===== config.mk =====
export PLATFORM = asap7
export DESIGN_NAME = thermostat_ctrl
export DESIGN_NICKNAME = d
export VERILOG_FILES = /design/src/rtl/thermostat_ctrl.sv
export SDC_FILE = /design/constraint.sdc
export NUM_CORES = 1
export LEC_CHECK = 0
export ABC_AREA = 1
export BUFFER_PORTS_ARGS = -buffer_cell BUFx2_ASAP7_75t_R
export CAP_MARGIN = 20
export CORE_MARGIN = 1
export CORE_UTILIZATION = 55
export CORNER = WC
export DETAILED_ROUTE_END_ITERATION = 7
export HOLD_SLACK_MARGIN = 10.0
export PLACE_DENSITY = 0.73
export SYNTH_ARGS = -nofsm -noshare
export SYNTH_HDL_FRONTEND = slang
export SYNTH_SLANG_ARGS = --single-unit

===== constraint.sdc =====
# times in ps, capacitances in fF
create_clock -name clk -period 600 [get_ports clk]
set_clock_uncertainty 20 [all_clocks]
set_input_delay 90 -clock clk [delete_from_list [all_inputs] [get_ports clk]]
set_output_delay 90 -clock clk [all_outputs]
set_load 0.5 [all_outputs]

===== src/rtl/thermostat_ctrl.sv =====
// thermostat_ctrl
//
// Single-clock thermostat controller. Up/Down edit a setpoint (ChangedTemp)
// with press-and-hold auto-repeat, Set latches it as the target
// (DesiredTemp), and a heat/cool state machine with a hysteresis band drives
// the HVAC demand outputs. CurrentTemp is either a slew model driven by the
// heat/cool demand (SIM_PLANT=1) or a periodic sample of the sensor
// (SIM_PLANT=0). Slow-rate behaviour uses clock-enable ticks, not derived
// clocks.
//
// Ports:
//   clk          system clock
//   Reset        asynchronous, active-high reset
//   Up, Down     debounced setpoint buttons, synchronous to clk
//   Set          debounced button latching the setpoint as the target
//   Temperature  sensor reading (WIDTH bits, unsigned)
//   ChangedTemp  setpoint currently being edited
//   DesiredTemp  latched target temperature
//   CurrentTemp  modelled or sampled room temperature
//   Heat, Cool   HVAC demand, never both high
//   AtTarget     registered CurrentTemp == DesiredTemp (one cycle lag)

module thermostat_ctrl #(
   parameter int WIDTH     = 8,
   parameter int TMIN      = 0,
   parameter int TMAX      = 99,
   parameter int ADJ_DIV   = 10_000_000,
   parameter int SLEW_DIV  = 80_000_000,
   parameter int HYST      = 1,
   parameter int SIM_PLANT = 1
) (
   input  logic             clk,
   input  logic             Reset,
   input  logic             Up,
   input  logic             Down,
   input  logic             Set,
   input  logic [WIDTH-1:0] Temperature,
   output logic [WIDTH-1:0] ChangedTemp,
   output logic [WIDTH-1:0] DesiredTemp,
   output logic [WIDTH-1:0] CurrentTemp,
   output logic             Heat,
   output logic             Cool,
   output logic             AtTarget
);

   localparam int ADJ_W  = (ADJ_DIV > 1) ? $clog2(ADJ_DIV) : 1;
   localparam int SLEW_W = (SLEW_DIV > 1) ? $clog2(SLEW_DIV) : 1;
   localparam logic [ADJ_W-1:0]  ADJ_LAST  = ADJ_W'(ADJ_DIV - 1);
   localparam logic [SLEW_W-1:0] SLEW_LAST = SLEW_W'(SLEW_DIV - 1);
   localparam logic [WIDTH-1:0]  T_MIN     = WIDTH'(TMIN);
   localparam logic [WIDTH-1:0]  T_MAX     = WIDTH'(TMAX);
   localparam logic [WIDTH:0]    HYST_W    = (WIDTH + 1)'(HYST);

   typedef enum logic [1:0] {INIT, IDLE, HEAT, COOL} state_t;

   state_t            state_q, state_d;
   logic [WIDTH-1:0]  changed_q, changed_d;
   logic [WIDTH-1:0]  desired_q, desired_d;
   logic [WIDTH-1:0]  current_q, current_d;
   logic [ADJ_W-1:0]  adjCnt_q, adjCnt_d;
   logic [SLEW_W-1:0] slewCnt_q, slewCnt_d;
   logic              upPrev_q, downPrev_q, setPrev_q;
   logic              atTarget_q, atTarget_d;

   logic              adjTick, slewTick;
   logic              bothHeld, upRise, downRise, setRise;
   logic              stepUp, stepDown, editing;
   logic [WIDTH:0]    curW, desW;

   // Limit a raw reading to the legal range; <= / >= keep the tests
   // meaningful even when a bound sits at the edge of the word.
   function automatic logic [WIDTH-1:0] clampTemp(input logic [WIDTH-1:0] x);
      logic [WIDTH-1:0] r;
      r = x;
      if (x <= T_MIN) r = T_MIN;
      if (x >= T_MAX) r = T_MAX;
      return r;
   endfunction

   // Button edges against last cycle's sample. Pressing both directions at
   // once freezes editing, including any edge that arrives while the other
   // button is held. A held button re-steps on every adjust tick; a fresh
   // edge steps at once and restarts the tick counter so repeats are spaced
   // a full period after the press.
   always_comb begin
      adjTick  = (adjCnt_q == ADJ_LAST);
      slewTick = (slewCnt_q == SLEW_LAST);
      bothHeld = Up & Down;
      upRise   = Up & ~upPrev_q;
      downRise = Down & ~downPrev_q;
      setRise  = Set & ~setPrev_q;
      editing  = (state_q != INIT);
      stepUp   = editing & ~bothHeld & Up & (upRise | adjTick);
      stepDown = editing & ~bothHeld & Down & (downRise | adjTick);
      curW     = {1'b0, current_q};
      desW     = {1'b0, desired_q};
   end

   // Free-running tick counters; a new button edge pulls the adjust count
   // back to zero.
   always_comb begin
      adjCnt_d  = adjTick ? '0 : adjCnt_q + ADJ_W'(1);
      slewCnt_d = slewTick ? '0 : slewCnt_q + SLEW_W'(1);
      if (editing && !bothHeld && (upRise || downRise)) adjCnt_d = '0;
   end

   // Temperature registers. INIT seeds all three from the sensor; afterwards
   // the setpoint follows the buttons, Set copies it to the target, and the
   // current temperature moves only on slew ticks.
   always_comb begin
      changed_d = changed_q;
      desired_d = desired_q;
      current_d = current_q;
      if (state_q == INIT) begin
         changed_d = clampTemp(Temperature);
         desired_d = clampTemp(Temperature);
         current_d = clampTemp(Temperature);
      end else begin
         if (stepUp) begin
            changed_d = (changed_q >= T_MAX) ? T_MAX : changed_q + WIDTH'(1);
         end else if (stepDown) begin
            changed_d = (changed_q <= T_MIN) ? T_MIN : changed_q - WIDTH'(1);
         end
         if (setRise) desired_d = changed_q;
         if (slewTick) begin
            if (SIM_PLANT != 0) begin
               if (state_q == HEAT) begin
                  current_d = (current_q >= T_MAX) ? T_MAX : current_q + WIDTH'(1);
               end else if (state_q == COOL) begin
                  current_d = (current_q <= T_MIN) ? T_MIN : current_q - WIDTH'(1);
               end
            end else begin
               current_d = clampTemp(Temperature);
            end
         end
      end
   end

   // Heat/cool decision. Entering a demand state requires leaving the
   // hysteresis band; leaving it only requires reaching the target, and
   // reversing direction always passes through IDLE. Sums are one bit wider
   // so the band cannot wrap near the top of the word.
   always_comb begin
      state_d    = state_q;
      atTarget_d = (state_q != INIT) && (current_q == desired_q);
      case (state_q)
         INIT: state_d = IDLE;
         IDLE: begin
            if (curW + HYST_W < desW) state_d = HEAT;
            else if (curW > desW + HYST_W) state_d = COOL;
         end
         HEAT: if (curW >= desW) state_d = IDLE;
         COOL: if (curW <= desW) state_d = IDLE;
         default: state_d = INIT;
      endcase
   end

   // State, counters and button history all clear on reset.
   always_ff @(posedge clk or posedge Reset) begin
      if (Reset) begin
         state_q    <= INIT;
         changed_q  <= '0;
         desired_q  <= '0;
         current_q  <= '0;
         adjCnt_q   <= '0;
         slewCnt_q  <= '0;
         upPrev_q   <= 1'b0;
         downPrev_q <= 1'b0;
         setPrev_q  <= 1'b0;
         atTarget_q <= 1'b0;
      end else begin
         state_q    <= state_d;
         changed_q  <= changed_d;
         desired_q  <= desired_d;
         current_q  <= current_d;
         adjCnt_q   <= adjCnt_d;
         slewCnt_q  <= slewCnt_d;
         upPrev_q   <= Up;
         downPrev_q <= Down;
         setPrev_q  <= Set;
         atTarget_q <= atTarget_d;
      end
   end

   assign ChangedTemp = changed_q;
   assign DesiredTemp = desired_q;
   assign CurrentTemp = current_q;
   assign Heat        = (state_q == HEAT);
   assign Cool        = (state_q == COOL);
   assign AtTarget    = atTarget_q;

endmodule


Yosys cells after proc, flatten, opt, wreduce, memory -nomap -nowiden --
Cells that the tools add are included.
Word-level totals: input port bits 13, register bits 81, output and inout bits 27, word-level logic and storage cells 88
Operators by class: order comparisons 10, add/sub/neg operators 8, reduce and logical (&&, ||, !) cells 13, eq/ne operators 9, bitwise gates (word level) 15, mux-type cells 23
Operators by type and width (count):
- two-way mux 8 bit | 15
- two-way mux 24 bit | 2
- adder 27 x 1 -> 27 bit, second input constant | 1
- == test 27 bit, second input constant | 1
- two-way mux 27 bit | 1
- adder 24 x 1 -> 24 bit, second input constant | 1
- == test 24 bit, second input constant | 1
- >= comparator 8 x 7 -> 1 bit, second input constant | 3
- less-or-equal comparator 8 x 1 -> 1 bit, second input constant | 3
- adder 8 x 1 -> 9 bit, second input constant | 2
- adder 8 x 1 -> 8 bit, second input constant | 2
- subtractor 8 x 1 -> 8 bit, second input constant | 2
- bitwise AND 1 bit | 9
- greater-than comparator 8 x 9 -> 1 bit | 1
- < comparator 9 x 8 -> 1 bit | 1
- == test 8 bit | 1
- >= comparator 8 bit | 1
- less-or-equal comparator 8 bit | 1
- two-way mux 2 bit | 4
- case mux 2 bit (4 select lines) | 1
- nonzero test 2 bit | 3
- nonzero test 3 bit | 2
- == test 2 bit, second input constant | 2
- inequality test 2 x 1 -> 1 bit, second input constant | 2
- other kinds (10) | 16

Depth between registers and ports, before layout --
Gate-level depths: netlist of run 1.
depth in word-level cells 8, mapped depth 11, depth with buffers taken out 11

Least setup slack after synthesis of run 1 --
No wires, ideal clock.
path type register to register, start reg adjCnt_q[0], end reg adjCnt_q[23], clock period less this slack 476.7 ps, arrival 420.6 ps, setup slack 123.3 ps, path buffers 0, setup time 36.1 ps, required time 543.9 ps, cell stages (with the launch flop) 11, cells stage by stage DFFASRHQNx1 NOR2x2 AND3x4 NAND2x2 NOR2x1 NAND2x2 NOR2x2 NAND2x2 NOR2x1 AND2x2 NOR2x2
On the way: word-level cells in the longest chain between the ends 3, elaborated cells on any way between the ends 4, those cells by class 1 x add/sub; 1 x eq/ne; 2 x mux
Ends and longest elaborated chain:
- start, declared | RTL line 60 | logic [ADJ_W-1:0] adjCnt_q, adjCnt_d;
- start signal, assigned | RTL line 176 | adjCnt_q <= adjCnt_d;
- adder 24 x 1 -> 24 bit / == test 24 bit (equally long branches) | RTL line 102, 86
- two-way mux 24 bit * | RTL line 102 | adjCnt_d = adjTick ? '0 : adjCnt_q + ADJ_W'(1);
- two-way mux 24 bit * | RTL line 104 | if (editing && !bothHeld && (upRise || downRise)) adjCnt_d = '0;
- net adjCnt_d[23] | RTL line 60
Mark *: on every way through the listed nets, which the timed path passes. The rest lies on a longest branch. A chain may end at the register's enable or synchronous reset.

Worst setup path after layout of run 1 --
start reg slewCnt_q[0], end reg current_q[6], in the netlist CurrentTemp[6]
On the way: word-level cells in the longest chain between the ends 3
Ends and longest elaborated chain:
- start, declared | RTL line 61 | logic [SLEW_W-1:0] slewCnt_q, slewCnt_d;
- start signal, assigned | RTL line 177 | slewCnt_q <= slewCnt_d;
- == test 27 bit | RTL line 87 | slewTick = (slewCnt_q == SLEW_LAST);
- nonzero test 2 bit (no source line)
- AND reduction 2 bit (no source line)
- end signal, assigned | RTL line 175 | current_q <= current_d;
- end, declared | RTL line 59 | logic [WIDTH-1:0] current_q, current_d;
Every way passes these cells.

==> results.txt, run 1 <==
status: finished, final reports clean
synth top area cells: DFFASRHQNx1 (36%), NOR2x1 (8.5%), NAND2x1 (6.2%)
Yosys top cell area share: 0.3608
pwr/cell area: 5878 nW/um2
FFs w/ async S/R, synth: 1.000
Netlist cell types: 40
first-pass GRT wire length: 2583 um
die area: 208.5 um2
setup TNS: 0 ps
grt ovf: 0
IR drop worst, VDD: 1887 uV
Fmax: 1.885 GHz
crit share post-route: 0.8840
crit path time final: 530.4 ps
core box area: 150.2 um2
CTS root buf: BUFx4
# DRC: 0
via count: 5871
final setup fails: 0
DPL Wire Length: 1233 um
ANT nets after route: 0
Clk Latency, worst-skew pair: 94 ps
Worst Setup End Kind: register
Vias/cell: 6.679
Leak: 0.9480 uW
pin count of the biggest net entering global routing: 55
Slew Viols, Final: 0
Data arrival, critical path: 571 ps
Crit Path Class: reg2reg
critical path peak fanout: 9
antenna fix cells: 0
share of cells above drive strength 1: 0.2535
M3 WL post-DR: 794 um
area leader, netlist: DFFASRHQNx1
Mapped Cells: 655
CTS tree: done
Die Y: 14.44 um
sequential fraction of the synthesis area: 0.3608
TritonRoute pass-1 iters: 4
post-route cell area: 95.59 um2
setup bufs post-CTS: 0
Yosys reg bits: 81
Starting Density: 0.5664
cts bufs inserted: 9
Total GRT Usage: 0.09448
mean routed wirelength per cell: 1.791 um
clk sinks: 81
M4 WL: 120 um
placer's final routability congestion estimate: 0.6058
num rows: 45
deepest clock path buffer count: 2
Worst Setup Start Kind: register
Cell Area, Synth: 85.10 um2
Hold Path Class: in2reg
final wirelength: 1574 um
IO Pins: 40
Critical Path RT: 640 ps
number of global-route vias before repair: 5437
max capacitance violation total: 0
fillers: 811
synth warn: 1
Worst-Margin Slew: 252.5 ps
Fin. Hold Viols: 0
IO buf count: 39
Cell Area, Placed: 93.33 um2
syn_area_per_cell: 0.1299 um2
normalized max-slew margin: 0.2110
Die Wd: 14.44 um
total power draw: 561.8 uW
Syn-to-layout area delta: 12.32%
unrepaired setup endpoints after global routing: no
Final nets: 797
DRT M2 WL: 623 um
post_cts resized: 0
initial DRC count: 155
dominant synthesized flop cell: DFFASRHQNx1
CTS clock-pin slew for the worst setup and hold paths: 37 ps
# H-tree levels: 3
==> metal layers <==
metal	up-vias	part of all wire	track usage
M7	-	0	0
M6	0	0	0
M5	0	0.022	0.02475
M4	39	0.076	0.01377
M3	280	0.50	0.1943
M2	3273	0.40	0.2275
M1	2279	-	-
==> registers in the layout, indices dropped and copies added, names as in the netlist, 2 cells and up <==
name,cells
CurrentTemp,8
state_q,2
DesiredTemp,8
adjCnt_q,24
slewCnt_q,27
ChangedTemp,8
==> per-stage QoR <==
stage	hold slack [ps]	setup WS, ps	cells	utilization
after global routing	25.86	48.36	879	0.6362
after CTS	28.36	67.35	879	0.6362
after detailed placement	64.00	73.04	857	0.6212
final	32.51	69.62	879	0.6362
after floorplan	51.14	115.7	735	-
after global placement	61.87	84.12	857	0.6212
==> critical path, stage by stage, from the launching register on <==
cell	delay, ps
DFFASRHQNx1	105
NOR2x1	48
NAND3x2	43
NOR2x1	49
INVx2	28
NOR3x1	36
AO21x1	51
BUFx2	58
OA21x2	40
OAI21x1	17
==> kinds of logic (layout without fill, tap and decap cells) <==
family	count (synthesis)	after routing	synth area share
adders and majority gates	3	3	0.004626
AOI/OAI and AO/OA	132	132	0.1746
xor gates and xnor gates	23	23	0.04334
and+or+nand+nor	294	294	0.3411
other	1	81	0.0005140
DFF	81	81	0.3608
buffers and inverters	121	175	0.07504
==> synth_stat cells, types with 7 or more instances <==
library cell / instances
AO21x1: 24
OR3x1: 14
NAND2x2: 9
XOR2x2: 18
INVx2: 14
NOR3x1: 10
OAI21x1: 31
NOR2x1: 83
OA21x2: 22
AND3x1: 45
NAND2x1: 60
NAND3x1: 10
BUFx2: 9
AND4x1: 7
DFFASRHQNx1: 81
INVx1: 89
AOI21x1: 37
NOR2x2: 8
AND2x2: 40
==> cell usage in the layout (no fill, tap or decap), types with 3 or more instances in the layout <==
| master | n |
|---|---|
| INVx1 | 88 |
| OAI22x1 | 3 |
| AO21x1 | 24 |
| BUFx2 | 54 |
| NAND3x1 | 10 |
| OAI21x1 | 31 |
| AND3x1 | 45 |
| NOR3x1 | 10 |
| NAND2x1 | 60 |
| AOI21x1 | 37 |
| BUFx4 | 9 |
| INVx2 | 14 |
| NAND2x2 | 9 |
| XNOR2x2 | 5 |
| INVx3 | 3 |
| TIEHIx1 | 81 |
| AOI211x1 | 3 |
| OA21x2 | 22 |
| NOR2x1 | 83 |
| AND4x1 | 7 |
| NOR2x2 | 8 |
| AND2x2 | 40 |
| OR3x1 | 14 |
| AO221x1 | 5 |
| MAJx2 | 3 |
| XOR2x2 | 18 |
| DFFASRHQNx1 | 81 |
==> worst paths after layout <==
path / from / to / slack (ps) / cells past startpoint
setup / recovery: slewCnt_q[0]$_DFF_PP0_ / CurrentTemp[6]$_DFFE_PP0P_ / 70 / 9
hold / removal: Up / upPrev_q$_DFF_PP0_ / 33 / 3
setup reg to reg: slewCnt_q[0]$_DFF_PP0_ / CurrentTemp[6]$_DFFE_PP0P_ / 70 / 9
hold reg to reg: slewCnt_q[0]$_DFF_PP0_ / slewCnt_q[0]$_DFF_PP0_ / 64 / 0
max in group asynchronous: Reset / DesiredTemp[0]$_DFFE_PP0P_ / 376 / 3
min in group asynchronous: Reset / slewCnt_q[1]$_DFF_PP0_ / 35 / 2
==> cell type report <==
class | instances | area (um2) | share of cell area
timing repair buffer | 54 | 4.010 | 0.04195
tap | 90 | 2.624 | 0.02746
tie | 81 | 3.543 | 0.03707
sequential | 81 | 30.71 | 0.3212
multi-input combinational | 452 | 47.97 | 0.5018
clock buffer | 13 | 1.575 | 0.01647
inverter | 105 | 4.913 | 0.05140
clock inverter | 3 | 0.2479 | 0.002593
==> power breakdown <==
| part | total (uW) | internal [uW] | leakage, uW | switching, uW |
|---|---|---|---|---|
| Combinational | 331 | 148 | 0.749 | 182 |
| Clock | 83.0 | 39.5 | 0.0315 | 43.4 |
| Sequential | 148 | 117 | 0.168 | 30.7 |
==> timing repair <==
item,CTS,global route
hold buffers,6,0
setup endpoints to repair,0,0
endpoints found under the hold margin,3,0
(Power assumes the default switching activity.)
==> run 2, diff against run 1 <==
- CELL_PAD_IN_SITES_DETAIL_PLACEMENT: not set -> 1
- CELL_PAD_IN_SITES_GLOBAL_PLACEMENT: not set -> 2
- CORE_UTILIZATION: 55 -> 41
- PLACE_DENSITY: 0.73 -> 0.8
==> results.txt, run 2 (synthesis gave the netlist of run 1 again) <==
most common cell after layout, fill and taps aside: INVx1
Final nets: 797
crit path time final: 540.8 ps
ANT nets after route: 0
normalized max-slew margin: 0.2953
Fin. Hold Viols: 0
pwr/cell area: 5887 nW/um2
CTS root buf: BUFx4
via count: 5868
Slew Viols, Final: 0
Crit Path Class: reg2reg
post_cts resized: 0
Most flops, register: slewCnt_q
critical path capture point: state_q[0]$_DFFE_PP0P_
DPL Wire Length: 1459 um
critical path, cell by cell: NOR2x2, NAND2x1, NOR3x1, NOR2x1, OAI21x1, NOR2x1, NAND3x1, AND2x2, AOI21x1
Clk Latency, worst-skew pair: 97 ps
IR drop worst, VDD: 1906 uV
Die Wd: 16.41 um
TritonRoute pass-1 iters: 2
grt ovf: 0
worst setup path startpoint: CurrentTemp[1]$_DFFE_PP0P_
Total GRT Usage: 0.08507
# DRC: 0
critical path peak fanout: 8
CTS tree: done
Top Registers: slewCnt_q (27), adjCnt_q (24)
number of global-route vias before repair: 5765
num rows: 53
core box area: 205.5 um2
placer's final routability congestion estimate: 0.5684
M3 WL post-DR: 937 um
worst r2r dst: state_q[0]$_DFFE_PP0P_
cts bufs inserted: 9
M4 WL: 95 um
Worst Setup End Kind: register
CP max stage delay: 141 ps
DRT M2 WL: 756 um
Starting Density: 0.4140
most frequent cells in the layout: INVx1 (88), NOR2x1 (83), DFFASRHQNx1 (81), TIEHIx1 (81), NAND2x1 (60)
die area: 269.2 um2
crit share post-route: 0.9014
mean routed wirelength per cell: 2.040 um
max capacitance violation total: 0
share of cells above drive strength 1: 0.2535
deepest clock path buffer count: 2
# H-tree levels: 3
Slowest-stage cell, CP: DFFASRHQNx1
max reg flops: 27
Data arrival, critical path: 584 ps
setup bufs post-CTS: 0
setup TNS: 0 ps
CTS clock-pin slew for the worst setup and hold paths: 41 ps
crit-path most repeated cell: NOR2x1
Fmax: 1.849 GHz
reg2reg start: CurrentTemp[1]$_DFFE_PP0P_
Leak: 0.9450 uW
IO Pins: 40
pin count of the biggest net entering global routing: 48
Vias/cell: 6.556
Critical Path RT: 643 ps
Die Y: 16.41 um
antenna fix cells: 0
status: finished, final reports clean
R2R depth: 9
IO buf count: 39
clk sinks: 81
Hold Path Class: in2async
Worst Setup Start Kind: register
Worst-Margin Slew: 225.5 ps
first-pass GRT wire length: 2912 um
initial DRC count: 101
final setup fails: 0
final wirelength: 1826 um
Syn-to-layout area delta: 12.99%
final core utilization: 0.4678
unrepaired setup endpoints after global routing: no
reg2reg setup slack: 59 ps
-- run 2: cell types whose count changed in the layout (fill, tap and decap cells not counted), sizes merged --
cell	delta
CKINVDC	+1
BUF	-3
INV	+2
-- run 2: worst min-delay path by stage --
stage / startpoint / to
after global routing: Up / upPrev_q$_DFF_PP0_
after detailed placement: slewCnt_q[0]$_DFF_PP0_ / slewCnt_q[0]$_DFF_PP0_
after floorplan: Down / downPrev_q$_DFF_PP0_
after CTS: Down / downPrev_q$_DFF_PP0_
after global placement: slewCnt_q[0]$_DFF_PP0_ / slewCnt_q[0]$_DFF_PP0_
final: Reset / adjCnt_q[7]$_DFF_PP0_
-- run 2: area by class of cell --
cell class,instances,area [um2]
fill,1417,109.4
tap,106,3.091
inverter,105,4.913
sequential,81,30.71
clock inverter,6,0.8019
tie,81,3.543
timing repair buffer,54,4.010
multi-input combinational,452,47.97
clock buffer,10,1.123
-- run 2: metrics by stage --
stage	instance area, um2	hold WS, ps	instances	worst slack [ps]	power, uW
finish	96.16	25.72	895	59.17	566.1
global placement	93.79	61.63	873	75.06	484.7
detailed placement	93.79	63.75	873	65.84	488.8
CTS	96.16	23.61	895	59.07	571.3
global route	96.16	21.77	895	40.55	592.8
floorplan	88.60	51.14	735	115.7	433.9
-- run 2: critical path, delay by kind of cell (launching register included) --
| kind | cells | cell delay (ps) |
|---|---|---|
| simple gates | 7 | 297 |
| flops | 1 | 141 |
| compound gates | 2 | 45 |
-- run 2: layer usage --
metal  global-route usage  vias to the layer above  part of all wire
M7                      0                        -                 0
M6                      0                        0                 0
M3                 0.1791                      199              0.51
M2                 0.2001                     3363              0.41
M1                      -                     2279                 -
M4                0.01403                       27             0.052
M5                0.01976                        0             0.020
-- run 2: power breakdown --
part	leakage (uW)	internal, uW	switching, uW
Combinational	0.748	148	188
Sequential	0.168	117	31.7
Clock	0.0291	31.6	48.8
Total	0.945	297	268
-- run 2: repair_timing --
| item | 4_1_cts | 5_1_grt |
|---|---|---|
| hold buffers | 6 | 0 |
| setup endpoints to repair | 0 | 0 |
| endpoints found under the hold margin | 3 | 0 |
==> run 3, diff against run 2 <==
- RECOVER_POWER: not set -> 50
==> results.txt, run 3 (synthesis gave the netlist of run 1 again) <==
final wirelength: 1826 um
deepest clock path buffer count: 2
antenna fix cells: 0
crit share post-route: 0.9105
CTS tree: done
reg2reg start: state_q[0]$_DFFE_PP0P_
normalized max-slew margin: -1.020
CTS root buf: BUFx4
setup TNS: 0 ps
Slowest-stage cell, CP: DFFASRHQNx1
PnR worst setup slack: 53.72 ps
cts bufs inserted: 9
via count: 5866
failing checks: max-slew violations
Worst Setup Start Kind: register
setup bufs post-CTS: 0
DPL Wire Length: 1459 um
Syn-to-layout area delta: 12.78%
Top Registers: slewCnt_q (27), adjCnt_q (24)
status: finished with violations
die area: 269.2 um2
IR drop worst, VDD: 1906 uV
# DRC: 0
DP Cell Count: 873
grt ovf: 0
Fin. Hold Viols: 0
CP max stage delay: 93 ps
Die Y: 16.41 um
initial DRC count: 101
pwr/cell area: 5895 nW/um2
Starting Density: 0.4140
Worst-Margin Slew: 646.3 ps
Critical Path RT: 647 ps
critical path depth in cells: 9
Die Wd: 16.41 um
clk sinks: 81
share of cells above drive strength 1: 0.2497
# H-tree levels: 3
Worst Setup End Kind: register
CTS clock-pin slew for the worst setup and hold paths: 41 ps
first-pass GRT wire length: 2912 um
reg2reg setup slack: 54 ps
final setup fails: 0
num rows: 53
Most flops, register: slewCnt_q
Vias/cell: 6.554
Fmax: 1.831 GHz
number of global-route vias before repair: 5765
crit path time final: 546.3 ps
Layout Cells excl Fill: 895
critical path, cell by cell: AND2x2, INVx1, OA21x2, NAND2x1, INVx1, NOR2x2, INVx2, AO21x1, AOI21x1
Final Hold Slack: 28.94 ps
TritonRoute pass-1 iters: 2
unrepaired setup endpoints after global routing: no
critical path capture point: adjCnt_q[20]$_DFF_PP0_
post_cts resized: 0
Hold Path Class: in2reg
core box area: 205.5 um2
R2R depth: 9
Clk Latency, worst-skew pair: 97 ps
IO buf count: 39
worst setup path startpoint: state_q[0]$_DFFE_PP0P_
crit-path leading delay family: simple AND/OR/NAND/NOR gates
max capacitance violation total: 0
Crit Path Class: reg2reg
Leak: 0.9415 uW
placer's final routability congestion estimate: 0.5684
Total GRT Usage: 0.08507
critical path peak fanout: 11
Data arrival, critical path: 594 ps
Crit path buffers/inverters: 3
Slew Viols, Final: 48
mean routed wirelength per cell: 2.040 um
most common cell after layout, fill and taps aside: INVx1
max reg flops: 27
crit-path most repeated cell: INVx1
worst r2r dst: adjCnt_q[20]$_DFF_PP0_
most frequent cells in the layout: INVx1 (90), NOR2x1 (83), DFFASRHQNx1 (81), TIEHIx1 (81), NAND2x1 (61)
ANT nets after route: 0
Final nets: 797
IO Pins: 40
pre-CTS WS: 65.84 ps
pin count of the biggest net entering global routing: 48
## run 3: stage by stage
| step | util | total power, uW | instance area [um2] |
|---|---|---|---|
| detailed placement | 0.4563 | 488.8 | 93.79 |
| global placement | 0.4563 | 484.7 | 93.79 |
| floorplan | - | 433.9 | 88.60 |
| CTS | 0.4678 | 571.3 | 96.16 |
| global route | 0.4669 | 592.5 | 95.98 |
| finish | 0.4669 | 565.8 | 95.98 |
## run 3: area by class of cell
cell class / instances / area [um2]
clock inverters: 6 / 0.8019
flip-flops and latches: 81 / 30.71
inverters: 105 / 4.870
tie cells: 81 / 3.543
multi-input cells: 452 / 47.91
repair buffers: 54 / 3.937
fillers: 1417 / 109.6
well taps: 106 / 3.091
clock buffers: 10 / 1.123
## run 3: worst min-delay path: cells and delay by family
family / cells / cell delay, ps
buffers and inverters: 3 / 83
## run 3: what timing repair did
item / CTS / global route
endpoints found under the hold margin: 3 / 0
setup endpoints to repair: 0 / 0
hold buffers: 6 / 0
## run 3: how the worst min path moves through the flow
stage,slack [ps],end,depth (start not counted),start
global placement,62,slewCnt_q[0]$_DFF_PP0_,0,slewCnt_q[0]$_DFF_PP0_
global route,22,upPrev_q$_DFF_PP0_,3,Up
finish,29,upPrev_q$_DFF_PP0_,3,Up
detailed placement,64,slewCnt_q[0]$_DFF_PP0_,0,slewCnt_q[0]$_DFF_PP0_
floorplan,51,downPrev_q$_DFF_PP0_,0,Down
CTS,24,downPrev_q$_DFF_PP0_,3,Down
## run 3: layer usage
layer | wire length (um) | vias up | share of wire | global-route usage
M3 | 936 | 197 | 0.51 | 0.1791
M4 | 94 | 27 | 0.051 | 0.01403
M7 | 0 | - | 0 | 0
M6 | 0 | 0 | 0 | 0
M1 | - | 2279 | - | -
M5 | 36 | 0 | 0.020 | 0.01976
M2 | 757 | 3363 | 0.41 | 0.2001
## run 3: report_power, final
part	switching [uW]	total [uW]	internal, uW
Sequential	31.7	149	117
Clock	48.9	80.5	31.6
Combinational	188	337	148
Total	268	566	297
